### config.mk
export PLATFORM = ihp-sg13g2
export DESIGN_NAME = bin_to_bcd_serial
export DESIGN_NICKNAME = d
export VERILOG_FILES = /design/src/rtl/bcd_pkg.sv /design/src/rtl/bcd_digit_adj.sv /design/src/rtl/bin_to_bcd_serial.sv
export SDC_FILE = /design/constraint.sdc
export NUM_CORES = 1
export LEC_CHECK = 0
export BUFFER_PORTS_ARGS = -buffer_cell sg13g2_buf_2
export CORE_UTILIZATION = 35
export DETAILED_ROUTE_END_ITERATION = 7
export PLACE_DENSITY = 0.52
export SYNTH_ARGS = -nofsm -noshare
export SYNTH_HDL_FRONTEND = slang
export SYNTH_HIERARCHICAL = 1
export SYNTH_SLANG_ARGS = --single-unit
### constraint.sdc
create_clock -name i_clk -period 1.6 [get_ports i_clk]
set_input_delay 0.24 -clock i_clk [delete_from_list [all_inputs] [get_ports i_clk]]
set_output_delay 0.24 -clock i_clk [all_outputs]
set_load 0.01 [all_outputs]
### src/rtl/bcd_pkg.sv
// -----------------------------------------------------------------------------
// bcd_pkg
// Shared constants and state type for the serial binary-to-BCD converter.
//   BCD_DIGIT_W    : width of one BCD digit
//   BCD_ADJ_THRESH : digit value at or above which the add-3 correction applies
//   BCD_ADJ_ADD    : correction amount
//   BCD_NINE       : digit value used when the result saturates
//   state_t        : converter FSM states
// -----------------------------------------------------------------------------
package bcd_pkg;

  localparam int         BCD_DIGIT_W    = 4;
  localparam logic [3:0] BCD_ADJ_THRESH = 4'd5;
  localparam logic [3:0] BCD_ADJ_ADD    = 4'd3;
  localparam logic [3:0] BCD_NINE       = 4'd9;

  typedef enum logic {
    ST_IDLE  = 1'b0,
    ST_SHIFT = 1'b1
  } state_t;

endpackage : bcd_pkg

### src/rtl/bcd_digit_adj.sv
// -----------------------------------------------------------------------------
// bcd_digit_adj
// Combinational add-3 correction for one BCD digit of the double-dabble
// algorithm: digits of 5 or more get +3 so the following left shift carries
// correctly into the next decimal digit. Pure 4-bit arithmetic, no carry out.
// Ports:
//   i_digit : scratch digit before correction
//   o_digit : corrected digit
// -----------------------------------------------------------------------------
module bcd_digit_adj
  import bcd_pkg::*;
(
  input  logic [BCD_DIGIT_W-1:0] i_digit,
  output logic [BCD_DIGIT_W-1:0] o_digit
);

  assign o_digit = (i_digit >= BCD_ADJ_THRESH) ? (i_digit + BCD_ADJ_ADD) : i_digit;

endmodule : bcd_digit_adj

### src/rtl/bin_to_bcd_serial.sv
// -----------------------------------------------------------------------------
// bin_to_bcd_serial
// Sequential binary-to-BCD converter (shift-and-add-3), one input bit per
// clock, with start/busy/done handshake. Values that do not fit in DIGITS
// decimal digits saturate to all nines and raise o_overflow.
//
// Optional feature macro: BIN_TO_BCD_BLANK_EN
//   When defined, o_blank (registered leading-zero blank mask) is present.
//
// Parameters:
//   BIN_W  : binary input width (4..32)
//   DIGITS : number of BCD digits produced (1..10)
// Ports:
//   i_clk      : rising-edge clock
//   i_rst      : asynchronous active-high reset
//   i_start    : conversion request, sampled only while idle
//   i_numb     : unsigned binary value, latched on an accepted start
//   o_busy     : conversion in progress
//   o_done     : one-cycle pulse when o_bcd/o_overflow (and o_blank) update
//   o_bcd      : packed BCD result, digit 0 (ones) in bits [3:0]
//   o_overflow : last result was >= 10**DIGITS
//   o_blank    : (BIN_TO_BCD_BLANK_EN only) bit i set when digit i and all
//                higher digits are zero; bit 0 always clear
//
// States:
//   ST_IDLE  | waiting for i_start, outputs held
//   ST_SHIFT | adjusting and shifting one bit per cycle
// -----------------------------------------------------------------------------
module bin_to_bcd_serial
  import bcd_pkg::*;
#(
  parameter int BIN_W  = 16,
  parameter int DIGITS = 5
) (
  input  logic                          i_clk,
  input  logic                          i_rst,
  input  logic                          i_start,
  input  logic [BIN_W-1:0]              i_numb,
  output logic                          o_busy,
  output logic                          o_done,
  output logic [BCD_DIGIT_W*DIGITS-1:0] o_bcd,
  output logic                          o_overflow
`ifdef BIN_TO_BCD_BLANK_EN
  ,
  output logic [DIGITS-1:0]             o_blank
`endif
);

  localparam int CNT_W = $clog2(BIN_W + 1);
  localparam int BCD_W = BCD_DIGIT_W * DIGITS;

  state_t             r_state;
  state_t             w_state_nxt;
  logic [BIN_W-1:0]   r_shreg;
  logic [BCD_W-1:0]   r_scratch;
  logic               r_sticky;
  logic [CNT_W-1:0]   r_cnt;
  logic [BCD_W-1:0]   r_bcd;
  logic               r_overflow;
  logic               r_done;

  logic               w_load;
  logic               w_shift;
  logic               w_finish;

  logic [BCD_W-1:0]   w_adj;
  logic [BCD_W-1:0]   w_scratch_nxt;
  logic [BIN_W-1:0]   w_shreg_nxt;
  logic               w_sticky_nxt;
  logic [BCD_W-1:0]   w_res_bcd;

  // ---------------------------------------------------------------------------
  // Per-digit add-3 correction on the current scratch digits
  // ---------------------------------------------------------------------------
  for (genvar g = 0; g < DIGITS; g++) begin : g_adj
    bcd_digit_adj u_adj (
      .i_digit (r_scratch[BCD_DIGIT_W*g +: BCD_DIGIT_W]),
      .o_digit (w_adj[BCD_DIGIT_W*g +: BCD_DIGIT_W])
    );
  end

  // {scratch, shreg} shifted left by one after correction. The bit leaving the
  // top digit would belong to a digit we do not have, so it marks overflow.
  assign w_scratch_nxt = {w_adj[BCD_W-2:0], r_shreg[BIN_W-1]};
  assign w_shreg_nxt   = {r_shreg[BIN_W-2:0], 1'b0};
  assign w_sticky_nxt  = r_sticky | w_adj[BCD_W-1];

  // Result as it will stand after the final shift, saturated when needed
  assign w_res_bcd = w_sticky_nxt ? {DIGITS{BCD_NINE}} : w_scratch_nxt;

  // ---------------------------------------------------------------------------
  // FSM
  // ---------------------------------------------------------------------------
  always_ff @(posedge i_clk or posedge i_rst) begin
    if (i_rst) begin
      r_state <= ST_IDLE;
    end else begin
      r_state <= w_state_nxt;
    end
  end

  always_comb begin
    w_state_nxt = r_state;
    w_load      = 1'b0;
    w_shift     = 1'b0;
    w_finish    = 1'b0;
    case (r_state)
      ST_IDLE: begin
        if (i_start) begin
          w_load      = 1'b1;
          w_state_nxt = ST_SHIFT;
        end
      end
      ST_SHIFT: begin
        w_shift = 1'b1;
        // Counter reaches zero on this edge: this is the last shift
        if (r_cnt == CNT_W'(1)) begin
          w_finish    = 1'b1;
          w_state_nxt = ST_IDLE;
        end
      end
      default: begin
        w_state_nxt = ST_IDLE;
      end
    endcase
  end

  // ---------------------------------------------------------------------------
  // Datapath
  // ---------------------------------------------------------------------------
  always_ff @(posedge i_clk or posedge i_rst) begin
    if (i_rst) begin
      r_shreg    <= '0;
      r_scratch  <= '0;
      r_sticky   <= 1'b0;
      r_cnt      <= '0;
      r_bcd      <= '0;
      r_overflow <= 1'b0;
      r_done     <= 1'b0;
    end else begin
      r_done <= w_finish;
      if (w_load) begin
        r_shreg   <= i_numb;
        r_scratch <= '0;
        r_sticky  <= 1'b0;
        r_cnt     <= CNT_W'(BIN_W);
      end else if (w_shift) begin
        r_shreg   <= w_shreg_nxt;
        r_scratch <= w_scratch_nxt;
        r_sticky  <= w_sticky_nxt;
        r_cnt     <= r_cnt - CNT_W'(1);
      end
      if (w_finish) begin
        r_bcd      <= w_res_bcd;
        r_overflow <= w_sticky_nxt;
      end
    end
  end

  assign o_busy     = (r_state == ST_SHIFT);
  assign o_done     = r_done;
  assign o_bcd      = r_bcd;
  assign o_overflow = r_overflow;

`ifdef BIN_TO_BCD_BLANK_EN
  // ---------------------------------------------------------------------------
  // Leading-zero blank mask, computed from the final scratch and registered
  // alongside the result. Digit 0 is never blanked so zero shows as "0".
  // ---------------------------------------------------------------------------
  localparam logic [DIGITS-1:0] BLANK_RST = ~DIGITS'(1);

  logic [DIGITS-1:0] r_blank;
  logic [DIGITS-1:0] w_blank_nxt;
  logic              w_zero_above;

  always_comb begin
    w_blank_nxt  = '0;
    w_zero_above = 1'b1;
    for (int i = DIGITS - 1; i >= 0; i--) begin
      w_zero_above   = w_zero_above & (w_scratch_nxt[BCD_DIGIT_W*i +: BCD_DIGIT_W] == '0);
      w_blank_nxt[i] = w_zero_above;
    end
    w_blank_nxt[0] = 1'b0;
    if (w_sticky_nxt) begin
      w_blank_nxt = '0;
    end
  end

  always_ff @(posedge i_clk or posedge i_rst) begin
    if (i_rst) begin
      r_blank <= BLANK_RST;
    end else if (w_finish) begin
      r_blank <= w_blank_nxt;
    end
  end

  assign o_blank = r_blank;
`endif

endmodule : bin_to_bcd_serial

Word level (Yosys, flattened, before mapping)

Cells that the tools add are included.

Muxes and demuxes: 21
Bitwise operators: 2
Reduce and logical (&&, ||, !) cells: 1
Equality and inequality tests: 1
$lt $le $gt $ge: 5
Add/sub/neg operators: 6

Operator list:

| cell                                                               | number |
|---|---|
| two-way mux 20 bit                                                 | 3 |
| two-way mux 16 bit                                                 | 2 |
| adder 4 x 2 -> 4 bit (second input constant)                       | 5 |
| greater-or-equal comparator 4 x 3 -> 1 bit (second input constant) | 5 |
| two-way mux 4 bit                                                  | 5 |
| two-way mux 5 bit                                                  | 2 |
| two-way mux 1 bit                                                  | 8 |
| == test 5 x 1 -> 1 bit (second input constant)                     | 1 |
| subtractor 5 x 1 -> 5 bit (second input constant)                  | 1 |
| case mux 1 bit (2 select lines)                                    | 1 |
| nonzero test 2 bit                                                 | 1 |
| inverter 1 bit                                                     | 1 |
| OR 1 bit                                                           | 1 |

Logic and storage cells: 44
Bits of input ports: 19
Output and inout port bits: 23
Flip-flop bits (word level): 65

Logic depth before layout (Yosys ltp)

Gate-level depths: netlist of the first run.

Depth in word-level cells: 5
Depth in mapped cells: 6

Cells and area by module

The synthesis of the first run kept the hierarchy.

Modules (own cells, without submodules):

| module            | area each (um2) | instances | cells each | seq. area each (um2) |
|---|---|---|---|---|
| bin_to_bcd_serial | 5154.4          | 1         | 264        | 3184.3 |
| bcd_digit_adj     | 143.3           | 5         | 13         | 0.0 |

Worst setup path before layout of the first run

Ideal clock, no wire load.

Path type: reg-to-reg
Start point: register r_state, in the netlist o_busy
End point: register r_bcd[11], in the netlist o_bcd[11]
Path buffers: 2
Data arrival time: 949 ps
Cell stages (with the launch flop): 6
Setup slack: 529 ps
Period minus slack after synthesis: 1071 ps
Data required time: 1478 ps
Library setup time: 122 ps
Path through: dfrbpq_1 buf_8 nand2b_2 nor4_2 buf_8 mux2_1

Longest elaborated chain between the ends: 1

RTL lines:

| element                | RTL line                 | RTL |
|---|---|---|
| start, declared        | bin_to_bcd_serial.sv:52  | `state_t r_state;` |
| start signal, assigned | bin_to_bcd_serial.sv:98  | `r_state <= w_state_nxt;` |
| two-way mux 1 bit      | bin_to_bcd_serial.sv:107 | `case (r_state)` |
| end signal, assigned   | bin_to_bcd_serial.sv:154 | `r_bcd <= w_res_bcd;` |
| end, declared          | bin_to_bcd_serial.sv:58  | `logic [BCD_W-1:0] r_bcd;` |

Every way passes these cells.
A chain may end at the register's enable or synchronous reset.

Worst setup path after layout of the first run

Start point: register r_state, in the netlist o_busy
End point: register r_cnt[4]

Longest elaborated chain between the ends: 2
Elaborated cells on any way between the ends: 4

RTL lines:

| element                                                        | RTL line                 | RTL |
|---|---|---|
| two-way mux 1 bit                                              | bin_to_bcd_serial.sv:107 |  |
| two-way mux 5 bit / nonzero test 2 bit (equally long branches) | --                       |  |
| end signal, assigned                                           | bin_to_bcd_serial.sv:146 | `r_cnt <= CNT_W'(BIN_W);` |
| end signal, assigned                                           | bin_to_bcd_serial.sv:151 | `r_cnt <= r_cnt - CNT_W'(1);` |
| end, declared                                                  | bin_to_bcd_serial.sv:57  | `logic [CNT_W-1:0] r_cnt;` |

Parallel ways exist; a longest one is shown, timed or not.

==> results.md, run 1 <==
- Final HPWL DP: 7075 um
- Total GRT Usage: 5.218%
- Detail Route Antenna Nets: 0
- Startpoint types: register
- Worst-Skew Late Latency: 330 ps
- DR DRC count: 0
- Layout cell share with drive strength beyond 1: 18.01%
- CTS tree: built
- Max-slew violations: 0
- Clock power frac: 19.1%
- Sink Count: 65
- Top FF cell, synth: dfrbpq_1
- Vias in the first global route: 2591
- Metal4 wire length: 60 um
- R2R Setup Slk: 400 ps
- Pint: 0.004975 W
- GR Overflow Total: 0
- Status: finished with violations
- Wire length per cell: 22.74 um
- Ys Warns: 8
- Max-fanout violation count: 1
- Crit path time final: 1205 ps
- Hold Path Class: in -> reg
- Commonest non-fill, non-tap cell in the layout: dfrbpq_1
- CP startpoint: o_busy
- Wl on Metal2: 4912 um
- Max-cap viol count: 0
- Final hold vios: 0
- Pleak: 612.8 nW
- Root Driver: buf_4
- Final setup viols: 0
- Slew @ Worst Pin: 416.8 ps
- Crit path kind: reg -> reg
- Peak VDD IR: 13190 uV
- Starting density of the core: 36.45%
- Final WS setup: 395.2 ps
- Comb pwr share: 28.0%
- Setup Fix Bufs, Post-CTS: 0
- Crit path to: r_cnt[4]
- Initial antenna violation count: 0
- Worst r2r src: o_busy
- Core box area: 16110 sq um
- Worst reg-to-reg path cell count: 6
- Tapcells: 0
- Crit Path Max Fanout: 8
- Area delta synth->final: 16.47%
- Netlist cell types: 21
- Power Density: 968.3 nW/um^2
- Period utilization: 75.30%
- Sw frac: 24.87%
- Worst slew margin: 83.38%
- FP Rows: 33
- Resized cells post-CTS: 0
- IO Pins: 42
- Setup TNS: 0 ps
- First-pass GRT wire length: 15670 um
- F_max: 0.8300 GHz
- Port bufs: 41
- Clock skew: 6.002 ps
- Post-route cell area: 6838 sq um
- RSZ-0062 raised after global routing: false
- Routed vias/inst: 5.569
- Post-Route WL: 9595 um
- GP Congestion: 0.4921
- Commonest cells after routing, fill and taps aside: dfrbpq_1 (65), buf_2 (46), o21ai_1 (36)
- Post-Synthesis Cells: 329
- Psw: 0.001647 W
- Htree depth: 4
- Die span in x: 164.5 um
- Synthesized flop and latch total: 65
- Cts hold-fix bufs: 0
- Layout Cells excl Fill: 422
- Ant diodes: 0
- End-of-flow core utilization: 42.46%
- CP Capture Type: register
- Share of the yosys chip area belonging to registers: 54.24%
- Metal3 WL: 4623 um
- Post-Place Worst Slack: 375.6 ps
- Dpl cell area: 6365 sq um
- Layout Nets: 428
- Die area: 27070 sq um
- Syn Area/Cell: 17.85 sq um
- Dpl cells: 390
- Die Y: 164.5 um
- Sequential share of power: 52.8%
- Post-Syn Nets: 348
- Starting DRT DRC Count: 126
- Clock buffer count from CTS: 17
- Clk slew on worst S/H paths: 30 ps
- Failing checks: max-fanout violations
- Mapped cell area: 5871 sq um
- Critical Path RT: 1810 ps
- Largest net degree at the start of global routing: 17
- Clk buf depth: 2
- Via count: 2350
- Drt first pass iters: 4
- Capture point of the worst reg-to-reg path: r_cnt[4]
- Critical path arrival: 1420 ps
## routing by layer
metal | share of wire [%] | global-route usage [%]
Metal3 | 48 | 9.022
Metal4 | 0.63 | 0
Metal5 | 0 | 0
Metal2 | 51 | 12.13
## power groups by stage
stage | sequential, W | combinational, W | clock (W)
CTS | 0.00351 | 0.00189 | 0.00130
detailed placement | 0.00353 | 0.00188 | 0
global route | 0.00359 | 0.00209 | 0.00138
global placement | 0.00352 | 0.00186 | 0
floorplan | 0.00348 | 0.00140 | 0
finish | 0.00350 | 0.00186 | 0.00127
## sequential cells by signal, summed over array words and instances, names as in the netlist
signal,flops
r_shreg,16
o_overflow,1
r_scratch,20
o_bcd,20
o_busy,1
o_done,1
r_sticky,1
r_cnt,5
## how the worst min path moves through the flow
stage,startpoint,endpoint,depth (start not counted)
floorplan,r_shreg[9],r_shreg[10],2
global placement,r_shreg[12],r_shreg[13],2
detailed placement,r_shreg[8],r_shreg[9],2
CTS,i_numb[0],r_shreg[0],3
global route,i_numb[0],r_shreg[0],3
finish,i_numb[0],r_shreg[0],3
## area by class of cell
cell class / instances / area, sq um
Clock buffer: 17 / 391.9
Inverter: 17 / 92.53
Timing Repair Buffer: 79 / 673.1
Clock inverter: 15 / 81.65
Sequential cell: 65 / 3184
Fill cell: 1003 / 9268
Multi-Input combinational cell: 229 / 2415
## critical path, cell delays in order (launching register included)
cell and delay, ps:
dfrbpq_1 210, buf_1 170, buf_1 190, buf_1 190
nand2b_1 140, nand2_1 70, mux2_1 110
## cell families after synthesis
group	count (synthesis)	synth area share [%]
mux	33	10.35
buf+inv	35	4.636
xor+xnor	5	1.236
simple gates	119	17.62
flops	65	54.24
compound gates	72	11.92
## cells in the mapped netlist, types with 3 or more instances
cell	number	area share (%)
a22oi_1	14	2.6
or2_2	5	0.93
mux2_2	5	1.7
buf_8	3	1.2
and2_1	11	1.7
nand2b_1	31	4.8
mux2_1	28	8.7
o21ai_1	36	5.6
xnor2_1	5	1.2
nor2_1	13	1.6
a21oi_1	16	2.5
a21o_1	6	1.3
nand2_1	30	3.7
nor2b_1	25	3.9
dfrbpq_1	65	54
buf_1	15	1.9
inv_1	17	1.6
## per-stage QoR
step / hold WS, ps / total power [W]
after global placement: 270.4 / 0.005381
after CTS: 70.82 / 0.006702
after floorplan: 260.5 / 0.004885
after detailed placement: 269.3 / 0.005410
final: 85.66 / 0.006622
after global routing: 59.36 / 0.007050
Power figures use the tool's default switching activity.
==> run 2: changes to the inputs <==
- ABC_AREA: not set -> 1
- clock period: 1.6 -> 1.1 ns (I/O delays scaled with it)
==> run 2 against run 1 <==
Compared with the run above:
- the run still ends with max-fanout violations unresolved
- routed wire length rose by 11%
- die area rose by 0.95%
- non-clock buffer count grew 15
- via count up 16%
- first-iteration DRC count decreased by 3.2%
- core utilization is 0.59 points higher
- synthesized cell count rose by 22%
- clock-buffer cell count did not move
- hold slack worse by 70 ps
- final area grew 4.9%
- clock power rose by 46%
==> results.md, run 2 <==
- Status: finished with violations (unchanged)
- Failing checks: max-fanout violations (unchanged)
- Layout Nets: 515 (was 428)
- Core box area: 16660 sq um (was 16110 sq um)
- Share of the yosys chip area belonging to registers: 53.59% (was 54.24%)
- Sequential Area: 3188 sq um (was 3184 sq um)
- Dpl cells: 469 (was 390)
- Layout Cells excl Fill: 509 (was 422)
- Via count: 2722 (was 2350)
- Die area: 27320 sq um (was 27070 sq um)
- Die span in x: 165.3 um (was 164.5 um)
- First-pass GRT wire length: 17490 um (was 15670 um)
- Drt first pass iters: 4 (unchanged)
- Clk buf depth: 2 (unchanged)
- Power Density: 1381 nW/um^2 (was 968.3 nW/um^2)
- Final HPWL DP: 8078 um (was 7075 um)
- Detail Route Antenna Nets: 0 (unchanged)
- Post-Synthesis Cells: 400 (was 329)
- Slowest cell on the critical path: dfrbpq_2 (was dfrbpq_1)
- Post-Route WL: 10620 um (was 9595 um)
- Area delta synth->final: 20.67% (was 16.47%)
- CP peak stage delay: 190 ps (was 210 ps)
- Share of the synthesized area in the top cell type: 53.59% (was 54.24%)
- Post-synth top cells: nand2_1 (141), dfrbpq_1 (65), nand3_1 (42) (was dfrbpq_1 (65), o21ai_1 (36), nand2b_1 (31))
- Htree depth: 4 (unchanged)
- Ys Warns: 8 (unchanged)
- FP Rows: 34 (was 33)
- Crit path kind: reg -> reg (unchanged)
- Largest cells by area after synthesis: dfrbpq_1 (54%), nand2_1 (17%), nand3_1 (6.4%) (was dfrbpq_1 (54%), mux2_1 (8.7%), o21ai_1 (5.6%))
- CP Capture Type: register (unchanged)
- Cell mode on critical path: nand2_1 (was buf_1)
- Crit path time final: 1032 ps (was 1205 ps)
- Commonest non-fill, non-tap cell in the layout: nand2_1 (was dfrbpq_1)
- Slew @ Worst Pin: 243.7 ps (was 416.8 ps)
- Max-slew violations: 0 (unchanged)
- Post-route cell area: 7171 sq um (was 6838 sq um)
- Routed vias/inst: 5.348 (was 5.569)
- Starting density of the core: 35.68% (was 36.45%)
- GP Congestion: 0.4762 (was 0.4921)
- Period utilization: 93.82% (was 75.30%)
- Synthesized flop and latch total: 65 (unchanged)
- Worst-Skew Late Latency: 330 ps (about the same)
- Peak VDD IR: 12490 uV (was 13190 uV)
- Total power: 0.009903 W (was 0.006622 W)
- Worst slew margin: 90.28% (was 83.38%)
- GR Overflow Total: 0 (unchanged)
- Multi-input gate area: 2306 sq um (was 2415 sq um)
- Critical path arrival: 1250 ps (was 1420 ps)
- Commonest cells after routing, fill and taps aside: nand2_1 (141), dfrbpq_1 (63), buf_2 (49) (was dfrbpq_1 (65), buf_2 (46), o21ai_1 (36))
- Setup TNS: 0 ps (unchanged)
- Layout cell share with drive strength beyond 1: 22.00% (was 18.01%)
- Starting DRT DRC Count: 122 (was 126)
- Startpoint types: register (unchanged)
- Final setup viols: 0 (unchanged)
- Top FF cell, synth: dfrbpq_1 (unchanged)
- Tapcells: 0 (unchanged)
- Hold Path Class: in -> reg (unchanged)
- Largest net degree at the start of global routing: 17 (unchanged)
- Post-Syn Nets: 419 (was 348)
- Worst path top cell family by delay: simple AND/OR/NAND/NOR gates (was buffers and inverters)
- Ant diodes: 0 (unchanged)
- Clock buffer count from CTS: 17 (unchanged)
- Syn Area/Cell: 14.86 sq um (was 17.85 sq um)
- Post-Place Worst Slack: 6.711 ps (was 375.6 ps)
- Pleak: 623.2 nW (was 612.8 nW)
- Total GRT Usage: 5.726% (was 5.218%)
- Worst path bufs/invs: 3 (unchanged)
- Max-fanout violation count: 1 (unchanged)
- Netlist cell types: 21 (unchanged)
- CP Cell Sequence: inv_4 -> nand2_2 -> nand2_2 -> buf_1 -> nand2_2 -> nand2_1 -> nand2_1 -> nand2_1 -> inv_1 -> nor3_1 -> nand3_1 -> nand2_1 (was buf_1 -> buf_1 -> buf_1 -> nand2b_1 -> nand2_1 -> mux2_1)
- Final hold vios: 0 (unchanged)
- Clk slew on worst S/H paths: 30 ps (about the same)
- Max-cap viol count: 0 (unchanged)
- Mapped cell area: 5942 sq um (was 5871 sq um)
- Die Y: 165.3 um (was 164.5 um)
- Vias in the first global route: 2937 (was 2591)
- Crit Path Max Fanout: 4 (was 8)
- Dpl cell area: 6537 sq um (was 6365 sq um)
- Sink Count: 65 (unchanged)
- Final WS setup: 67.99 ps (was 395.2 ps)
- Fillers: 1067 (was 1003)
- IO Pins: 42 (unchanged)
- Port bufs: 41 (unchanged)
- Post-synth top area cell: dfrbpq_1 (unchanged)
- Initial antenna violation count: 0 (unchanged)
- CTS tree: built (unchanged)
- DR DRC count: 0 (unchanged)
- Root Driver: buf_4 (unchanged)
- Wire length per cell: 20.85 um (was 22.74 um)
- Clock skew: 3.258 ps (was 6.002 ps)
- Most common cell in the netlist: nand2_1 (was dfrbpq_1)
- RSZ-0062 raised after global routing: true (was false)
- Critical Path RT: 1310 ps (was 1810 ps)
- F_max: 0.9690 GHz (was 0.8300 GHz)
[run 2: cell types whose count changed after synthesis, sizes merged, moves of 14 or more]
cell    before  now
mux2        33    0
a22oi       14    0
inv         17   46
o21ai       36   22
nand3        0   42
nor2b       25    5
nand2       30  158
nand2b      32    3
[run 2: repair_timing]
item | CTS | global route
resized for setup | 0 | 10
setup buffers | 0 | 2
endpoints found under the setup margin | 0 | 26
hold buffers | 1 | 5
endpoints found under the hold margin | 1 | 5
[run 2: final timing paths]
path                                from         end  slack, ps  cells after the start
max in group asynchronous          i_rst      o_done        650                      4
min                            i_numb[6]  r_shreg[6]         20                      3
max reg2reg                r_scratch[16]   o_bcd[18]         70                     12
max                        r_scratch[16]   o_bcd[18]         70                     12
min in group asynchronous          i_rst  r_shreg[3]        100                      2
min reg2reg                    o_bcd[11]   o_bcd[11]        280                      2
[run 2: kinds of logic (layout without fill, tap and decap cells)]
logic type / count (synthesis) / in the layout / synth area share [%]
AND/OR/NAND/NOR: 233 / 233 / 31.69
buffers and inverters: 63 / 172 / 7.786
flip-flops: 65 / 65 / 53.59
XOR/XNOR: 10 / 10 / 2.443
AO/OA/AOI/OAI: 29 / 29 / 4.489
[run 2: metal layers]
metal | up-vias | GRT usage [%] | routed length, um | share of wire, %
Metal1 | 1504 | - | - | -
Metal2 | 1200 | 13.92 | 5761 | 54
Metal3 | 18 | 9.432 | 4784 | 45
Metal4 | 0 | 0 | 69 | 0.65
Metal5 | - | 0 | 0 | 0
[run 2: per-stage QoR]
step / utilization [%] / hold WS [ps]
final: 43.05 / 15.98
after global routing: 43.05 / 1.446
after CTS: 42.19 / 1.644
after detailed placement: 39.25 / 278.0
after global placement: 39.25 / 276.0
after floorplan: - / 268.0
[run 2: where the power goes]
part           internal [W]  switching (W)  total [W]
Clock               0.00114       0.000713    0.00185
Combinational       0.00129        0.00173    0.00301
Sequential          0.00460       0.000439    0.00504
[run 2: area by class of cell]
cell class | count | area share (%)
Multi-Input combinational cell | 272 | 32.16
Clock buffer | 17 | 5.466
Sequential cell | 65 | 44.46
Inverter | 46 | 4.074
Clock inverter | 15 | 1.139
Timing Repair Buffer | 94 | 12.70
[run 2: worst register-to-register path, stage delays in order (launching register included)]
cell and delay, ps:
dfrbpq_2 190, inv_4 40, nand2_2 60, nand2_2 50
buf_1 80, nand2_2 50, nand2_1 40, nand2_1 40
nand2_1 40, inv_1 50, nor3_1 90, nand3_1 130
nand2_1 60
==> run 3: changes to the inputs <==
- PLACE_DENSITY: 0.52 -> 0.53
- SYNTH_HIERARCHICAL: 1 -> not set
==> run 3 against run 2 <==
Compared with the run above:
- core utilization increased by 1.5 points
- via count decreased by 9.3%
- routed wire length decreased by 7.8%
- combinational power decreased by 23%
- hold slack got worse by 0.66 ps
- critical path depth decreased by 8
- critical path type is now reg -> out
- flip-flop and latch count unchanged
- register-to-register slack improved by 40 ps
- worst setup slack improved by 22 ps
- largest cell class unchanged
- die area decreased by 7.6%
- non-clock buffer count decreased by 9
- the run still ends with max-fanout violations unresolved
==> results.md, run 3 <==
- Clock buffer count from CTS: 17 (unchanged)
- Synthesized flop and latch total: 65 (unchanged)
- Period utilization: 91.80% (was 93.82%)
- Via count: 2469 (was 2722)
- Die Y: 158.9 um (was 165.3 um)
- Crit path kind: reg -> out (was reg -> reg)
- Largest net degree at the start of global routing: 17 (unchanged)
- Die area: 25250 sq um (was 27320 sq um)
- DR DRC count: 0 (unchanged)
- Post-Syn Nets: 364 (was 419)
- Port bufs: 41 (unchanged)
- WHS: 15.33 ps (was 15.98 ps)
- CP Capture Type: output port (was register)
- Failing checks: max-fanout violations (unchanged)
- Layout Nets: 456 (was 515)
- Max-cap viol count: 0 (unchanged)
- Layout Cells excl Fill: 450 (was 509)
- Worst slew margin: 91.66% (was 90.28%)
- Sink Count: 65 (unchanged)
- Tapcells: 0 (unchanged)
- Share of the synthesized area in the top cell type: 59.25% (was 53.59%)
- Most common cell in the netlist: nand2_1 (unchanged)
- Fillers: 948 (was 1067)
- Clk buf depth: 2 (unchanged)
- Post-Synthesis Cells: 345 (was 400)
- Core box area: 14920 sq um (was 16660 sq um)
- Root Driver: buf_4 (unchanged)
- Top FF cell, synth: dfrbpq_1 (unchanged)
- Detail Route Antenna Nets: 0 (unchanged)
- First-pass GRT wire length: 15600 um (was 17490 um)
- Post-synth top cells: nand2_1 (141), dfrbpq_1 (65), inv_1 (26) (was nand2_1 (141), dfrbpq_1 (65), nand3_1 (42))
- Commonest non-fill, non-tap cell in the layout: nand2_1 (unchanged)
- IO Pins: 42 (unchanged)
- Area delta synth->final: 23.57% (was 20.67%)
- Max-fanout violation count: 1 (unchanged)
- Clk slew on worst S/H paths: 30 ps (about the same)
- Htree depth: 4 (unchanged)
- Crit path time final: 1010 ps (was 1032 ps)
- Worst-Skew Late Latency: 330 ps (about the same)
- GP Congestion: 0.4807 (was 0.4762)
- Max-slew violations: 0 (unchanged)
- Total GRT Usage: 5.421% (was 5.726%)
- Starting DRT DRC Count: 131 (was 122)
- Syn Area/Cell: 15.58 sq um (was 14.86 sq um)
- Crit Path Max Fanout: 7 (was 4)
- Setup TNS: 0 ps (unchanged)
- Share of the yosys chip area belonging to registers: 59.25% (was 53.59%)
- Netlist cell types: 15 (was 21)
- Routed vias/inst: 5.487 (was 5.348)
- Vias in the first global route: 2611 (was 2937)
- Layout cell share with drive strength beyond 1: 19.56% (was 22.00%)
- RSZ-0062 raised after global routing: false (was true)
- FP Rows: 32 (was 34)
- Starting density of the core: 36.02% (was 35.68%)
- CTS tree: built (unchanged)
- Hold Path Class: in -> reg (unchanged)
- Wire length per cell: 21.74 um (was 20.85 um)
- Ys Warns: 1 (was 8)
- Drt first pass iters: 4 (unchanged)
- Peak VDD IR: 18970 uV (was 12490 uV)
- End-of-flow core utilization: 44.50% (was 43.05%)
- Clock skew: 4.779 ps (was 3.258 ps)
- Status: finished with violations (unchanged)
- Commonest cells after routing, fill and taps aside: nand2_1 (141), dfrbpq_1 (63), buf_2 (57) (was nand2_1 (141), dfrbpq_1 (63), buf_2 (49))
- Dpl cells: 408 (was 469)
- Startpoint types: register (unchanged)
- F_max: 0.9902 GHz (was 0.9690 GHz)
- Ant diodes: 0 (unchanged)
- Initial antenna violation count: 0 (unchanged)
- Largest cells by area after synthesis: dfrbpq_1 (59%), nand2_1 (19%), o21ai_1 (3.9%) (was dfrbpq_1 (54%), nand2_1 (17%), nand3_1 (6.4%))
- Pleak: 546.7 nW (was 623.2 nW)
- Dpl cell area: 5940 sq um (was 6537 sq um)
- Slew @ Worst Pin: 209.1 ps (was 243.7 ps)
- Post-route cell area: 6641 sq um (was 7171 sq um)
- Power Density: 1367 nW/um^2 (was 1381 nW/um^2)
- Critical Path RT: 940 ps (was 1310 ps)
- Post-synth top area cell: dfrbpq_1 (unchanged)
- Post-Route WL: 9782 um (was 10620 um)
- Die span in x: 158.9 um (was 165.3 um)
- Final HPWL DP: 7248 um (was 8078 um)
- Final setup viols: 0 (unchanged)
- Final hold vios: 0 (unchanged)
- Mapped cell area: 5374 sq um (was 5942 sq um)
- Critical path arrival: 840 ps (was 1250 ps)
- GR Overflow Total: 0 (unchanged)
## run 3: area by class of cell
cell class                 count  area, sq um  share of cell area, %
clock inverter                15        81.65                  1.230
multi-input combinational    242         1970                  29.67
inverter                      26        143.3                  2.158
clock buffer                  17        391.9                  5.902
sequential                    65         3188                  48.01
timing repair buffer          85        865.5                  13.03
## run 3: worst paths after layout
kind                               startpoint     endpoint  slack (ps)  cells past startpoint
worst max-delay path                   o_busy       o_busy          90                      4
worst min-delay path               i_numb[11]  r_shreg[11]          20                      3
worst max register to register  r_scratch[19]     o_bcd[1]         110                      7
worst min register to register     o_overflow   o_overflow         290                      2
max in group asynchronous               i_rst    o_bcd[10]         690                      4
min in group asynchronous               i_rst     r_cnt[1]         190                      3
## run 3: cell families after synthesis
group	synth area share, %
XOR/XNOR	2.161
flip-flops	59.25
AO/OA/AOI/OAI	6.752
buffers and inverters	4.355
AND/OR/NAND/NOR	27.48
## run 3: metal layers
layer	vias up	wire length (um)	track usage, %
Metal5	-	0	0
Metal4	0	187	0
Metal3	38	4683	9.422
Metal2	1092	4911	12.61
Metal1	1339	-	-
## run 3: per-stage QoR
step,worst slack [ps],power [W]
4_1_cts,7.247,0.009075
3_5_place_dp,56.20,0.007150
3_3_place_gp,60.27,0.007100
2_1_floorplan,164.5,0.006353
6_report,90.15,0.009075
5_1_grt,3.832,0.009614
## run 3: timing repair
| action | in CTS | in global routing |
|---|---|---|
| setup buffers | 0 | 2 |
| hold buffers | 4 | 4 |
| endpoints found under the hold margin | 4 | 4 |
| endpoints found under the setup margin | 1 | 21 |
| pin swaps | 0 | 3 |
| gates resized for setup | 6 | 13 |
## run 3: worst max-delay path, stage by stage, from the launching register on
cell and delay [ps]:
dfrbpq_2 190, buf_8 80, buf_8 80, buf_8 80, buf_2 80
## run 3: power by group
group / switching, W / internal, W
combinational: 0.00135 / 0.000973
clock: 0.000721 / 0.00114
sequential: 0.000348 / 0.00455
